[src/rtl/matriz_max7219_driver.sv]
// matriz_max7219_driver: sends the MAX7219 init words, then keeps refreshing the 8 digit rows over DIN/SCLK/LOAD
module matriz_max7219_driver #(
    parameter int         DATAWIDTH  = 8,
    parameter int         CLKDIV     = 4,
    parameter logic [3:0] INTENSITY  = 4'h8,
    parameter logic [2:0] SCAN_LIMIT = 3'd7
) (
    input  logic                 MatrizDriver_CLOCK_50,
    input  logic                 MatrizDriver_RESET_InHigh,
    input  logic [DATAWIDTH-1:0] MatrizDriver_Fila1_In,
    input  logic [DATAWIDTH-1:0] MatrizDriver_Fila2_In,
    input  logic [DATAWIDTH-1:0] MatrizDriver_Fila3_In,
    input  logic [DATAWIDTH-1:0] MatrizDriver_Fila4_In,
    input  logic [DATAWIDTH-1:0] MatrizDriver_Fila5_In,
    input  logic [DATAWIDTH-1:0] MatrizDriver_Fila6_In,
    input  logic [DATAWIDTH-1:0] MatrizDriver_Fila7_In,
    input  logic [DATAWIDTH-1:0] MatrizDriver_Fila8_In,
    output logic                 MatrizDriver_DIN_Out,
    output logic                 MatrizDriver_SCLK_Out,
    output logic                 MatrizDriver_LOAD_Out,
    output logic                 MatrizDriver_Ready_Out,
    output logic                 MatrizDriver_FrameDone_Out
);
    localparam int WW = 8 + DATAWIDTH;
    localparam int BW = $clog2(WW);
    localparam int PW = $clog2(2 * CLKDIV + 1);
    localparam logic [PW-1:0] PH_LAST  = PW'(2 * CLKDIV - 1);
    localparam logic [PW-1:0] PH_HALF  = PW'(CLKDIV);
    localparam logic [PW-1:0] PH_LATCH = PW'(CLKDIV - 1);

    typedef enum logic [1:0] {START, LOADWORD, SHIFT, LATCH} state_t;

    logic clk, rst;
    state_t state, state_n;
    logic [3:0] idx, idx_n;
    logic [BW-1:0] bit_idx, bit_n;
    logic [PW-1:0] phase, phase_n;
    logic [WW-1:0] word, word_n, word_b;
    logic ready_n, done_n;
    logic [2:0] slot;
    logic [DATAWIDTH-1:0] row;
    logic [DATAWIDTH-1:0] fila [8];
    logic [DATAWIDTH-1:0] shadow [8];

    assign clk = MatrizDriver_CLOCK_50;
    assign rst = MatrizDriver_RESET_InHigh;
    assign fila = '{MatrizDriver_Fila1_In, MatrizDriver_Fila2_In, MatrizDriver_Fila3_In, MatrizDriver_Fila4_In,
                    MatrizDriver_Fila5_In, MatrizDriver_Fila6_In, MatrizDriver_Fila7_In, MatrizDriver_Fila8_In};

    // row 1 bypasses the shadow because it is captured on the same edge its word is built
    assign slot = 3'(idx - 4'd5);
    assign row = idx == 4'd5 ? fila[0] : shadow[slot];
    assign word_b = idx == 4'd0 ? {8'h0F, DATAWIDTH'(0)} :
                    idx == 4'd1 ? {8'h09, DATAWIDTH'(0)} :
                    idx == 4'd2 ? {8'h0A, DATAWIDTH'(INTENSITY)} :
                    idx == 4'd3 ? {8'h0B, DATAWIDTH'(SCAN_LIMIT)} :
                    idx == 4'd4 ? {8'h0C, DATAWIDTH'(1)} :
                    {4'h0, idx - 4'd4, row};

    // next-state, counters and flags for the word sequencer
    always_comb begin
        state_n = state;
        idx_n = idx;
        bit_n = bit_idx;
        phase_n = phase;
        word_n = word;
        ready_n = MatrizDriver_Ready_Out;
        done_n = 1'b0;
        case (state)
            START: state_n = LOADWORD;
            LOADWORD: begin
                state_n = SHIFT;
                word_n = word_b;
                bit_n = BW'(WW - 1);
                phase_n = '0;
            end
            SHIFT: begin
                phase_n = phase == PH_LAST ? '0 : phase + 1'b1;
                if (phase == PH_LAST && bit_idx == '0) state_n = LATCH;
                if (phase == PH_LAST && bit_idx != '0) bit_n = bit_idx - 1'b1;
            end
            LATCH: begin
                phase_n = phase == PH_LATCH ? '0 : phase + 1'b1;
                if (phase == PH_LATCH) begin
                    state_n = LOADWORD;
                    idx_n = idx == 4'd12 ? 4'd5 : idx + 4'd1;
                    ready_n = MatrizDriver_Ready_Out | (idx == 4'd4);
                    done_n = idx == 4'd12;
                end
            end
            default: state_n = START;
        endcase
    end

    // state register with glitch-free registered serial outputs
    always_ff @(posedge clk or posedge rst) begin
        if (rst) begin
            state <= START;
            idx <= '0;
            bit_idx <= '0;
            phase <= '0;
            word <= '0;
            MatrizDriver_Ready_Out <= 1'b0;
            MatrizDriver_FrameDone_Out <= 1'b0;
            MatrizDriver_DIN_Out <= 1'b0;
            MatrizDriver_SCLK_Out <= 1'b0;
            MatrizDriver_LOAD_Out <= 1'b1;
        end else begin
            state <= state_n;
            idx <= idx_n;
            bit_idx <= bit_n;
            phase <= phase_n;
            word <= word_n;
            MatrizDriver_Ready_Out <= ready_n;
            MatrizDriver_FrameDone_Out <= done_n;
            MatrizDriver_DIN_Out <= state_n == SHIFT && word_n[bit_n];
            MatrizDriver_SCLK_Out <= state_n == SHIFT && phase_n >= PH_HALF;
            MatrizDriver_LOAD_Out <= !(state_n == LOADWORD || state_n == SHIFT);
        end
    end

    // frame snapshot so a frame is never torn by mid-frame row changes
    always_ff @(posedge clk or posedge rst) begin
        if (rst) shadow <= '{default: '0};
        else if (state == LOADWORD && idx == 4'd5) shadow <= fila;
    end
endmodule
[config.mk]
export PLATFORM = ihp-sg13g2
export DESIGN_NAME = matriz_max7219_driver
export DESIGN_NICKNAME = d
export VERILOG_FILES = /design/src/rtl/matriz_max7219_driver.sv
export SDC_FILE = /design/constraint.sdc
export NUM_CORES = 1
export LEC_CHECK = 0
export BUFFER_PORTS_ARGS = -buffer_cell sg13g2_buf_2
export CAP_MARGIN = 20
export CORE_MARGIN = 25
export CORE_UTILIZATION = 51
export CTS_CLUSTER_SIZE = 6
export DETAILED_ROUTE_END_ITERATION = 10
export PLACE_DENSITY = 0.74
export SLEW_MARGIN = 0
export SYNTH_ARGS = -nofsm -noshare
export SYNTH_HDL_FRONTEND = slang
export SYNTH_SLANG_ARGS = --single-unit
[constraint.sdc]
create_clock -name MatrizDriver_CLOCK_50 -period 3.5 [get_ports MatrizDriver_CLOCK_50]
set_clock_uncertainty 0.05 [all_clocks]
set_input_delay 0.875 -clock MatrizDriver_CLOCK_50 [delete_from_list [all_inputs] [get_ports MatrizDriver_CLOCK_50]]
set_output_delay 0.875 -clock MatrizDriver_CLOCK_50 [all_outputs]
set_load 0.005 [all_outputs]
==> results of run 1 <==
-- sequential cells by signal (all words and copies together), names as in the netlist --
register                    flops
MatrizDriver_DIN_Out            1
phase                           4
MatrizDriver_LOAD_Out           1
MatrizDriver_FrameDone_Out      1
state                           2
bit_idx                         4
MatrizDriver_Ready_Out          1
shadow                         64
MatrizDriver_SCLK_Out           1
idx                             4
word                           16
-- power by group through the flow --
stage	Combinational [mW]	Clock [mW]	Sequential (mW)
5_1_grt	0.0478	0.695	1.50
3_3_place_gp	0.0428	0	1.52
2_1_floorplan	0.0109	0	1.52
3_5_place_dp	0.0439	0	1.52
6_report	0.0439	0.641	1.50
4_1_cts	0.0441	0.648	1.50
-- per-layer routing --
metal   share of wire, %  vias up
Metal5              0.19        -
Metal4               2.8        4
Metal3                45       88
Metal2                52     1691
Metal1                 -     1880
-- stage by stage --
stage	area [um2]	util (%)	worst slack, ns
final	10000	59.2	1.53
after global routing	10000	59.2	1.37
after CTS	10000	59.2	1.56
after detailed placement	9550	56.5	1.54
after global placement	9550	56.5	1.58
after floorplan	8930	-	0.662
-- placed cells by master, fill, tap and decap left out, types with 5 or more instances in the layout --
| master | Yosys | routed |
|---|---|---|
| nor4_1 | 5 | 5 |
| nor2_1 | 25 | 25 |
| dfrbpq_1 | 99 | 99 |
| a21o_1 | 7 | 7 |
| inv_1 | 23 | 36 |
| and2_1 | 7 | 7 |
| o21ai_1 | 31 | 31 |
| nand2_1 | 26 | 26 |
| nand3_1 | 13 | 13 |
| a221oi_1 | 13 | 13 |
| buf_1 | 7 | 48 |
| mux4_1 | 7 | 7 |
| a21oi_1 | 20 | 20 |
| mux2_1 | 70 | 70 |
| nor3_1 | 12 | 12 |
| a22oi_1 | 11 | 11 |
| nand2b_1 | 10 | 10 |
| buf_2 | 17 | 71 |
| nor2b_1 | 10 | 10 |
| buf_8 | 2 | 16 |
-- cell type report --
| type | count | share of cell area (%) |
|---|---|---|
| Sequential cell | 99 | 48.4 |
| Multi-Input combinational cell | 287 | 35.6 |
| Timing Repair Buffer | 119 | 9.91 |
| Clock buffer | 17 | 3.91 |
| Inverter | 26 | 1.47 |
| Clock inverter | 13 | 0.707 |
-- worst max-delay path, delay by kind of cell, from the launching register on --
kind | cells | cell delay, ns
AOI/OAI and AO/OA | 4 | 0.82
and+or+nand+nor | 3 | 0.45
DFF | 1 | 0.27
buffers and inverters | 1 | 0.24
-- cells by family after synthesis --
logic type      Yosys count  share of synthesized area [%]
simple gates            123                           12.2
flops                    99                           54.3
compound gates           82                           9.63
mux                      77                           17.2
buf+inv                  58                           5.79
xor+xnor                  5                          0.813
-- worst max path at each step --
stage                               from                   end  slack, ns  cells past startpoint
2_1_floorplan  MatrizDriver_RESET_InHigh  MatrizDriver_DIN_Out       0.66                      1
6_report                        phase[0]  MatrizDriver_DIN_Out       1.53                      8
4_1_cts                         phase[0]  MatrizDriver_DIN_Out       1.56                      8
3_3_place_gp   MatrizDriver_RESET_InHigh            shadow[43]       1.58                      5
5_1_grt                         phase[0]  MatrizDriver_DIN_Out       1.37                      8
3_5_place_dp   MatrizDriver_RESET_InHigh            shadow[54]       1.54                      5
==> metrics.md, run 1 <==
| Metric | Value |
|---|---|
| Routability Congestion | `0.500` |
| Clock Power Share | `29.3%` |
| Metal2 Use GR | `17.0%` |
| Dpl cells | `531` |
| Synth area leader | `dfrbpq_1` |
| Metal4 Usage GRT | `0.147%` |
| Yosys reg bits | `99` |
| CTS tree | `done` |
| Max Clock Freq | `508 MHz` |
| Endpoint type of the worst setup path | `register` |
| GRT Total Usage | `6.79%` |
| Unique masters post-synth | `34` |
| Seq/Total Area, Yosys | `54.3%` |
| PortBufs | `70` |
| Post-synth net total | `510` |
| Largest net degree at the start of global routing | `17` |
| # rows | `34` |
| FF-to-FF End | `MatrizDriver_DIN_Out` |
| Slew @ Worst Pin | `0.516 ns` |
| Tap cells | `0` |
| First-pass GRT wire length | `25900 um` |
| Routed Antenna Nets | `0` |
| Tcrit/Tclk final | `56.2%` |
| Synth Flop Type | `dfrbpq_1` |
| Overflow left after global routing | `0` |
| Vias in the first global route | `3894` |
| Nets@finish | `616` |
| Initial Util | `52.8%` |
| Final setup viols | `0` |
| Int Pwr | `1.88 mW` |
| Postcts setup bufs | `0` |
| H-tree depth | `4` |
| Residual DRC count | `0` |
| Most frequent CP cell | `a221oi_1` |
| Cells after synthesis | `444` |
| Pleak | `493 nW` |
| Final slew viol count | `0` |
| Inserted Clock Buffers | `17` |
| Outcome | `finished with violations` |
| Synth Cell Area | `8930 um2` |
| Worst Hold Class | `reg2reg` |
| Crit start category | `register` |
| Pre-antenna DRT Iters | `4` |
| Most frequent cell after synthesis | `dfrbpq_1` |
| Clock Path Buffers | `2` |
| Max Cap Viol | `0` |
| Final cell count without fillers | `561` |
| Area grow syn2layout | `12.2%` |
| Die Span Y | `182 um` |
| Pwr/cell area | `218 nW/um2` |
| Commonest cells post-synth | `dfrbpq_1, mux2_1, o21ai_1` |
| Post-Syn Area per Cell | `20.1 um2` |
| R2r startpoint | `phase[0]` |
| Worst-Skew Late Latency | `0.34 ns` |
| Initial drt markers | `213` |
| Worst setup path class | `reg2reg` |
| Post-Route WL | `16400 um` |
| Comb pwr share | `2.0%` |
| DRT Metal2 WL | `8590 um` |
| Clock slew at reported path FFs | `0.04 ns` |
| Area of the multi-input gates | `3560 um2` |
| Crit-path cells | `nand3b_1 > or2_2 > a221oi_1 > buf_1 > nor2_1 > a221oi_1 > o21ai_1 > a221oi_1` |
| Metal3 Use GR | `10.7%` |
| Min-Delay Startpoint | `word[15]` |
| Root buffer cell | `buf_4` |
| Tmin final | `1.97 ns` |
| HPWL Detailed | `13100 um` |
| Area of all sequential standard cells | `4850 um2` |
| Failing checks | `fanout limit` |
| Net switching power | `0.307 mW` |
| Filler Cells Inserted | `829` |
| # clock sinks | `99` |
| Metal3 WL | `7370 um` |
| Wirelength per Cell | `29.3 um` |
| Synthesis Warnings | `1` |
| Crit-path max cell delay | `0.40 ns` |
| RSZ-0062 raised after global routing | `false` |
| Hold path endpoint | `word[15]` |
| Share of cells above drive strength 1 | `16.6%` |
| Cts-stage hold buffer count | `0` |
| Synth top area share | `54.3%` |
| Routed wl Metal4 | `453 um` |
| Slowest-stage cell, CP | `a221oi_1` |
| Hold depth | `1` |
| R2r worst-path depth | `8` |
| Via count | `3663` |
| # diodes | `0` |
| Crit path required time | `3.65 ns` |
| Via-to-Cell Ratio | `6.53` |
| Overall Power | `2.19 mW` |
| Endpoints failing hold | `0` |
| Switching share of power | `14.0%` |
| Die area | `33200 um2` |
| CTS-repair resized insts | `0` |
| Crit path DAT | `2.12 ns` |
| Num ports | `71` |
| Global routing's busiest layer | `Metal2` |
| Hold_ws | `0.224 ns` |
| Core Region | `16900 um2` |
| R2R setup slack | `1.53 ns` |
| Crit Path Max Fanout | `8` |
| Rel. slew slack | `79.4%` |
| Flop pwr share | `68.7%` |
| Synth area leaders | `dfrbpq_1, mux2_1, o21ai_1` |
| Peak VDD IR | `8.00 mV` |
| Setup TNS Final | `0 ns` |
| Antenna violations before repair | `0` |
| Die Width | `182 um` |
| Max-fanout violation count | `1` |
Power figures use the tool's default switching activity.
==> inputs of run 2 (changes only) <==
- ABC_AREA: default -> 1
- PLACE_DENSITY: 0.74 -> 0.77
- clock period: 3.5 -> 1.74 ns (I/O delays scaled with it)
==> metrics.md, run 2 <==
| Metric | Value |
|---|---|
| Inserted Clock Buffers | `17` |
| Rel. slew slack | `89.3%` |
| Pwr/cell area | `441 nW/um2` |
| Pleak | `475 nW` |
| Setup TNS Final | `0 ns` |
| Root buffer cell | `buf_4` |
| Endpoint type of the worst setup path | `register` |
| PortBufs | `70` |
| Worst setup path class | `reg2reg` |
| Via-to-Cell Ratio | `5.92` |
| Die Span Y | `182 um` |
| DRT Metal2 WL | `9050 um` |
| Final setup viols | `0` |
| Register name with the most flops | `shadow` |
| Setup crit start | `idx[1]` |
| Die area | `33000 um2` |
| Routed Antenna Nets | `0` |
| Routed wl Metal4 | `392 um` |
| Metal4 Usage GRT | `0.0674%` |
| Max Cap Viol | `0` |
| Endpoints failing hold | `0` |
| Synth area leaders | `dfrbpq_1, nand2_1, mux2_1` |
| Slew @ Worst Pin | `0.268 ns` |
| Crit-path cells | `nor2_2 > nand2_2 > nor2_2 > nor2_1 > nand2_2 > a21oi_1 > nand2_1 > nand2_2 > nor2_1 > nor2_1 > nand2_1 > nand2_1 > nand2_1 > a21oi_2` |
| Max Clock Freq | `624 MHz` |
| Overall Power | `4.49 mW` |
| Tmin final | `1.60 ns` |
| Tcrit/Tclk final | `92.0%` |
| Crit path DAT | `1.78 ns` |
| Most frequent cells in the layout | `nand2_1, dfrbpq_1, buf_2, inv_1, mux2_1` |
| Share of cells above drive strength 1 | `19.7%` |
| CTS tree | `done` |
| Routability Congestion | `0.510` |
| Yosys reg bits | `99` |
| Max FFs per register | `64` |
| Initial Util | `52.4%` |
| Core Region | `16800 um2` |
| Overflow left after global routing | `0` |
| Crit Path Max Fanout | `7` |
| Cells after synthesis | `524` |
| Clock slew at reported path FFs | `0.04 ns` |
| Min-Delay Startpoint | `MatrizDriver_Fila5_In[4]` |
| R2r startpoint | `idx[1]` |
| Synth Flop Type | `dfrbpq_1` |
| Metal2 Use GR | `17.8%` |
| # rows | `34` |
| Final slew viol count | `0` |
| Largest registers | `shadow x64, word x16` |
| Via count | `3928` |
| Metal3 Use GR | `11.0%` |
| GRT Total Usage | `7.02%` |
| RSZ-0062 raised after global routing | `false` |
| # clock sinks | `99` |
| HPWL Detailed | `13700 um` |
| Commonest cells post-synth | `nand2_1, dfrbpq_1, mux2_1` |
| Crit start category | `register` |
| Wirelength per Cell | `25.5 um` |
| # diodes | `0` |
| Initial drt markers | `192` |
| Postcts setup bufs | `0` |
| Max-fanout violation count | `1` |
| Area grow syn2layout | `15.5%` |
| Seq/Total Area, Yosys | `55.0%` |
| Most frequent CP cell | `nand2_1` |
| First-pass GRT wire length | `26600 um` |
| Num ports | `71` |
| Post-Route WL | `16900 um` |
| Synth top area share | `55.0%` |
| Synth area leader | `dfrbpq_1` |
| Residual DRC count | `0` |
| Dpl cells | `634` |
| Commonest non-fill, non-tap cell in the layout | `nand2_1` |
| Largest net degree at the start of global routing | `17` |
| Post-place setup slack | `0.148 ns` |
| Peak VDD IR | `12.0 mV` |
| Metal3 WL | `7480 um` |
| Synthesis Warnings | `1` |
| Worst Hold Class | `in2reg` |
| H-tree depth | `4` |
| Post-route worst setup slack | `0.138 ns` |
| Tap cells | `0` |
| Failing checks | `fanout limit` |
| Post-synth net total | `590` |
| Most frequent cell after synthesis | `nand2_1` |
| Slowest-stage cell, CP | `dfrbpq_1` |
| Final cell count without fillers | `664` |
| Clock Path Buffers | `2` |
| Die Width | `182 um` |
| Pre-antenna DRT Iters | `4` |
| Global routing's busiest layer | `Metal2` |
| Post-Syn Area per Cell | `16.8 um2` |
| Synth Cell Area | `8820 um2` |
| Core Util, Final | `60.5%` |
| Unique masters post-synth | `27` |
| Crit-path max cell delay | `0.28 ns` |
| Antenna violations before repair | `0` |
| Outcome | `finished with violations` |
| Nets@finish | `719` |
| Worst-Skew Late Latency | `0.35 ns` |
| Vias in the first global route | `4079` |
| Crit path required time | `1.92 ns` |
[run 2: path summary, 6_finish.rpt]
check	endpoint	slack [ns]	cells past startpoint
max in group asynchronous	shadow[16]	0.86	4
min in group asynchronous	shadow[31]	0.26	2
worst min register to register	word[15]	0.22	1
worst max register to register	MatrizDriver_DIN_Out	0.14	14
worst min-delay path	shadow[28]	0.22	3
worst max-delay path	MatrizDriver_DIN_Out	0.14	14
[run 2: kinds of logic (layout without fill, tap and decap cells)]
| group | after synthesis | after routing | synth area share, % |
|---|---|---|---|
| XOR/XNOR | 2 | 2 | 0.329 |
| buffers and inverters | 66 | 206 | 5.41 |
| AND/OR/NAND/NOR | 243 | 243 | 22.1 |
| AO/OA/AOI/OAI | 64 | 64 | 6.95 |
| multiplexers | 50 | 50 | 10.3 |
| flip-flops | 99 | 99 | 55.0 |
[run 2: stage by stage]
step	cell area, um2	hold slack, ns
finish	10200	0.224
CTS	10200	0.208
floorplan	8830	0.206
global placement	9730	0.216
global route	10200	0.178
detailed placement	9730	0.217
[run 2: power by group]
part	switching (mW)	internal, mW
clock	0.568	0.717
sequential	0.0246	3.03
combinational	0.0706	0.0825
total	0.663	3.83
[run 2: per-layer routing]
layer	share of wire, %	vias up
Metal4	2.3	0
Metal2	53	1775
Metal1	-	2065
Metal3	44	88
Metal5	0	-
[run 2: timing repair]
action	CTS	global route
setup endpoints to repair	0	1
hold buffers	0	0
gates resized for setup	0	3
[run 2: cell type report]
cell class	count	area, um2
fill	891	6650
sequential	99	4850
multi-input combinational	359	3500
timing repair buffer	131	1110
clock buffer	17	392
inverter	45	274
clock inverter	13	70.8
[run 2: critical path: cells and delay by family (launching register included)]
kind | cells | cell delay, ns
and+or+nand+nor | 12 | 0.99
DFF | 1 | 0.28
AOI/OAI and AO/OA | 2 | 0.17
==> inputs of run 3 (changes only) <==
--- a/config.mk
+++ b/config.mk
@@ -8,3 +8,2 @@
 export ABC_AREA = 1
-export BUFFER_PORTS_ARGS = -buffer_cell sg13g2_buf_2
 export CAP_MARGIN = 20
@@ -14,3 +13,4 @@
 export DETAILED_ROUTE_END_ITERATION = 10
-export PLACE_DENSITY = 0.77
+export DONT_BUFFER_PORTS = 1
+export PLACE_DENSITY = 0.72
 export SLEW_MARGIN = 0
--- a/constraint.sdc
+++ b/constraint.sdc
@@ -4,2 +4,2 @@
 set_output_delay 0.435 -clock MatrizDriver_CLOCK_50 [all_outputs]
-set_load 0.005 [all_outputs]
+set_load 0.02 [all_outputs]
==> metrics.md, run 3 (same netlist as run 2, synthesis figures left out) <==
| Metric | Value |
|---|---|
| Commonest non-fill, non-tap cell in the layout | `nand2_1` |
| Clock slew at reported path FFs | `0.04 ns` |
| Worst setup path class | `reg2reg` |
| Largest net degree at the start of global routing | `17` |
| Area of the multi-input gates | `3500 um2` |
| HPWL Detailed | `13300 um` |
| Via count | `3628` |
| Max FFs per register | `64` |
| Wirelength per Cell | `27.9 um` |
| Routability Congestion | `0.502` |
| Endpoint type of the worst setup path | `register` |
| Setup TNS Final | `0 ns` |
| Register name with the most flops | `shadow` |
| Outcome | `finished with violations` |
| Tap cells | `0` |
| Final setup viols | `0` |
| Crit Path Max Fanout | `8` |
| Max-fanout violation count | `1` |
| Residual DRC count | `0` |
| Vias in the first global route | `3829` |
| Cts-stage hold buffer count | `0` |
| Clock Path Buffers | `2` |
| Num ports | `71` |
| Area grow syn2layout | `8.12%` |
| Post-Route WL | `16400 um` |
| Nets@finish | `642` |
| Max Clock Freq | `626 MHz` |
| Initial drt markers | `168` |
| PortBufs | `0` |
| RSZ-0062 raised after global routing | `false` |
| CTS tree | `done` |
| Max Cap Viol | `0` |
| Slew @ Worst Pin | `0.281 ns` |
| Via-to-Cell Ratio | `6.18` |
| # rows | `34` |
| H-tree depth | `4` |
| Tcrit/Tclk final | `91.9%` |
| Routed Antenna Nets | `0` |
| Failing checks | `fanout limit` |
| Core Region | `16800 um2` |
| Endpoints failing hold | `0` |
| First-pass GRT wire length | `25800 um` |
| Pwr/cell area | `466 nW/um2` |
| Final slew viol count | `0` |
| Filler Cells Inserted | `897` |
| Worst Hold Class | `in2reg` |
| Die Span Y | `182 um` |
| Die area | `33000 um2` |
| Crit path DAT | `1.76 ns` |
| Initial Util | `52.4%` |
| # clock sinks | `99` |
| Crit start category | `register` |
| Worst-Skew Late Latency | `0.34 ns` |
| Peak VDD IR | `5.86 mV` |
| Share of cells above drive strength 1 | `10.1%` |
| Most frequent cells in the layout | `nand2_1, dfrbpq_1, inv_1, mux2_1, buf_1` |
| Largest registers | `shadow x64, word x16` |
| Pleak | `513 nW` |
| Inserted Clock Buffers | `17` |
| Die Width | `182 um` |
| Antenna violations before repair | `0` |
| Root buffer cell | `buf_4` |
| Crit path required time | `1.90 ns` |
| # diodes | `0` |
| Rel. slew slack | `88.8%` |
| GRT Total Usage | `6.89%` |
| Overflow left after global routing | `0` |
| Pre-antenna DRT Iters | `4` |
| Tmin final | `1.60 ns` |
| Area of all sequential standard cells | `4850 um2` |
| Core Util, Final | `56.6%` |
[run 3: cell count changes in the layout (fill, tap and decap cells not counted)]
| cell | previous run | this run |
|---|---|---|
| buf_4 | 2 | 6 |
| buf_1 | 46 | 41 |
| buf_2 | 84 | 7 |
| buf_8 | 16 | 17 |
[run 3: stage by stage]
stage | hold WS [ns] | cells | cell area (um2) | power, mW | setup slack [ns]
after CTS | 0.149 | 587 | 9540 | 4.47 | 0.138
after floorplan | 0.206 | 524 | 8830 | 3.15 | 0.182
after global placement | 0.215 | 557 | 9070 | 3.18 | 0.178
after global routing | 0.126 | 587 | 9540 | 4.57 | 0.00548
after detailed placement | 0.216 | 557 | 9070 | 3.19 | 0.159
final | 0.168 | 587 | 9540 | 4.45 | 0.142
[run 3: final cells by class]
type / count / share of cell area (%)
Clock buffer: 17 / 4.11
Clock inverter: 13 / 0.742
Inverter: 45 / 2.87
Sequential cell: 99 / 50.8
Multi-Input combinational cell: 359 / 36.6
Timing Repair Buffer: 54 / 4.79
[run 3: worst paths after layout]
kind | startpoint | end | slack, ns | cells after the start
hold reg to reg | word[13] | word[13] | 0.22 | 1
max in group asynchronous | MatrizDriver_RESET_InHigh | idx[0] | 0.90 | 3
setup reg to reg | idx[0] | MatrizDriver_DIN_Out | 0.14 | 16
hold / removal | MatrizDriver_Fila2_In[2] | shadow[50] | 0.17 | 2
setup / recovery | idx[0] | MatrizDriver_DIN_Out | 0.14 | 16
min in group asynchronous | MatrizDriver_RESET_InHigh | shadow[15] | 0.25 | 1
[run 3: timing repair]
action,4_1_cts,5_1_grt
resized for setup,0,2
setup endpoints to repair,0,1
setup buffers,0,0
[run 3: critical path, cell delays in order, from the launching register on]
cell      delay (ns)
dfrbpq_1        0.24
nor2_2          0.21
buf_2           0.21
nand2_1         0.07
nand2_1         0.07
nor2_1          0.04
nand2_1         0.04
nand2_1         0.06
nand2_1         0.05
nand2_1         0.06
nand2_1         0.04
nand2_1         0.07
nand3_1         0.05
nand2_1         0.05
nand2_1         0.04
nand2_1         0.06
a21oi_2         0.07
[run 3: where the power goes]
part | switching [mW] | internal [mW] | total (mW)
clock | 0.571 | 0.716 | 1.29
combinational | 0.0573 | 0.0457 | 0.103
sequential | 0.0248 | 3.03 | 3.06
total | 0.653 | 3.79 | 4.45
[run 3: per-layer routing]
| metal | global-route usage, % | vias up | wire, um |
|---|---|---|---|
| Metal1 | - | 1913 | - |
| Metal2 | 16.7 | 1651 | 8460 |
| Metal3 | 11.4 | 64 | 7680 |
| Metal4 | 0 | 0 | 234 |
| Metal5 | 0 | - | 0 |
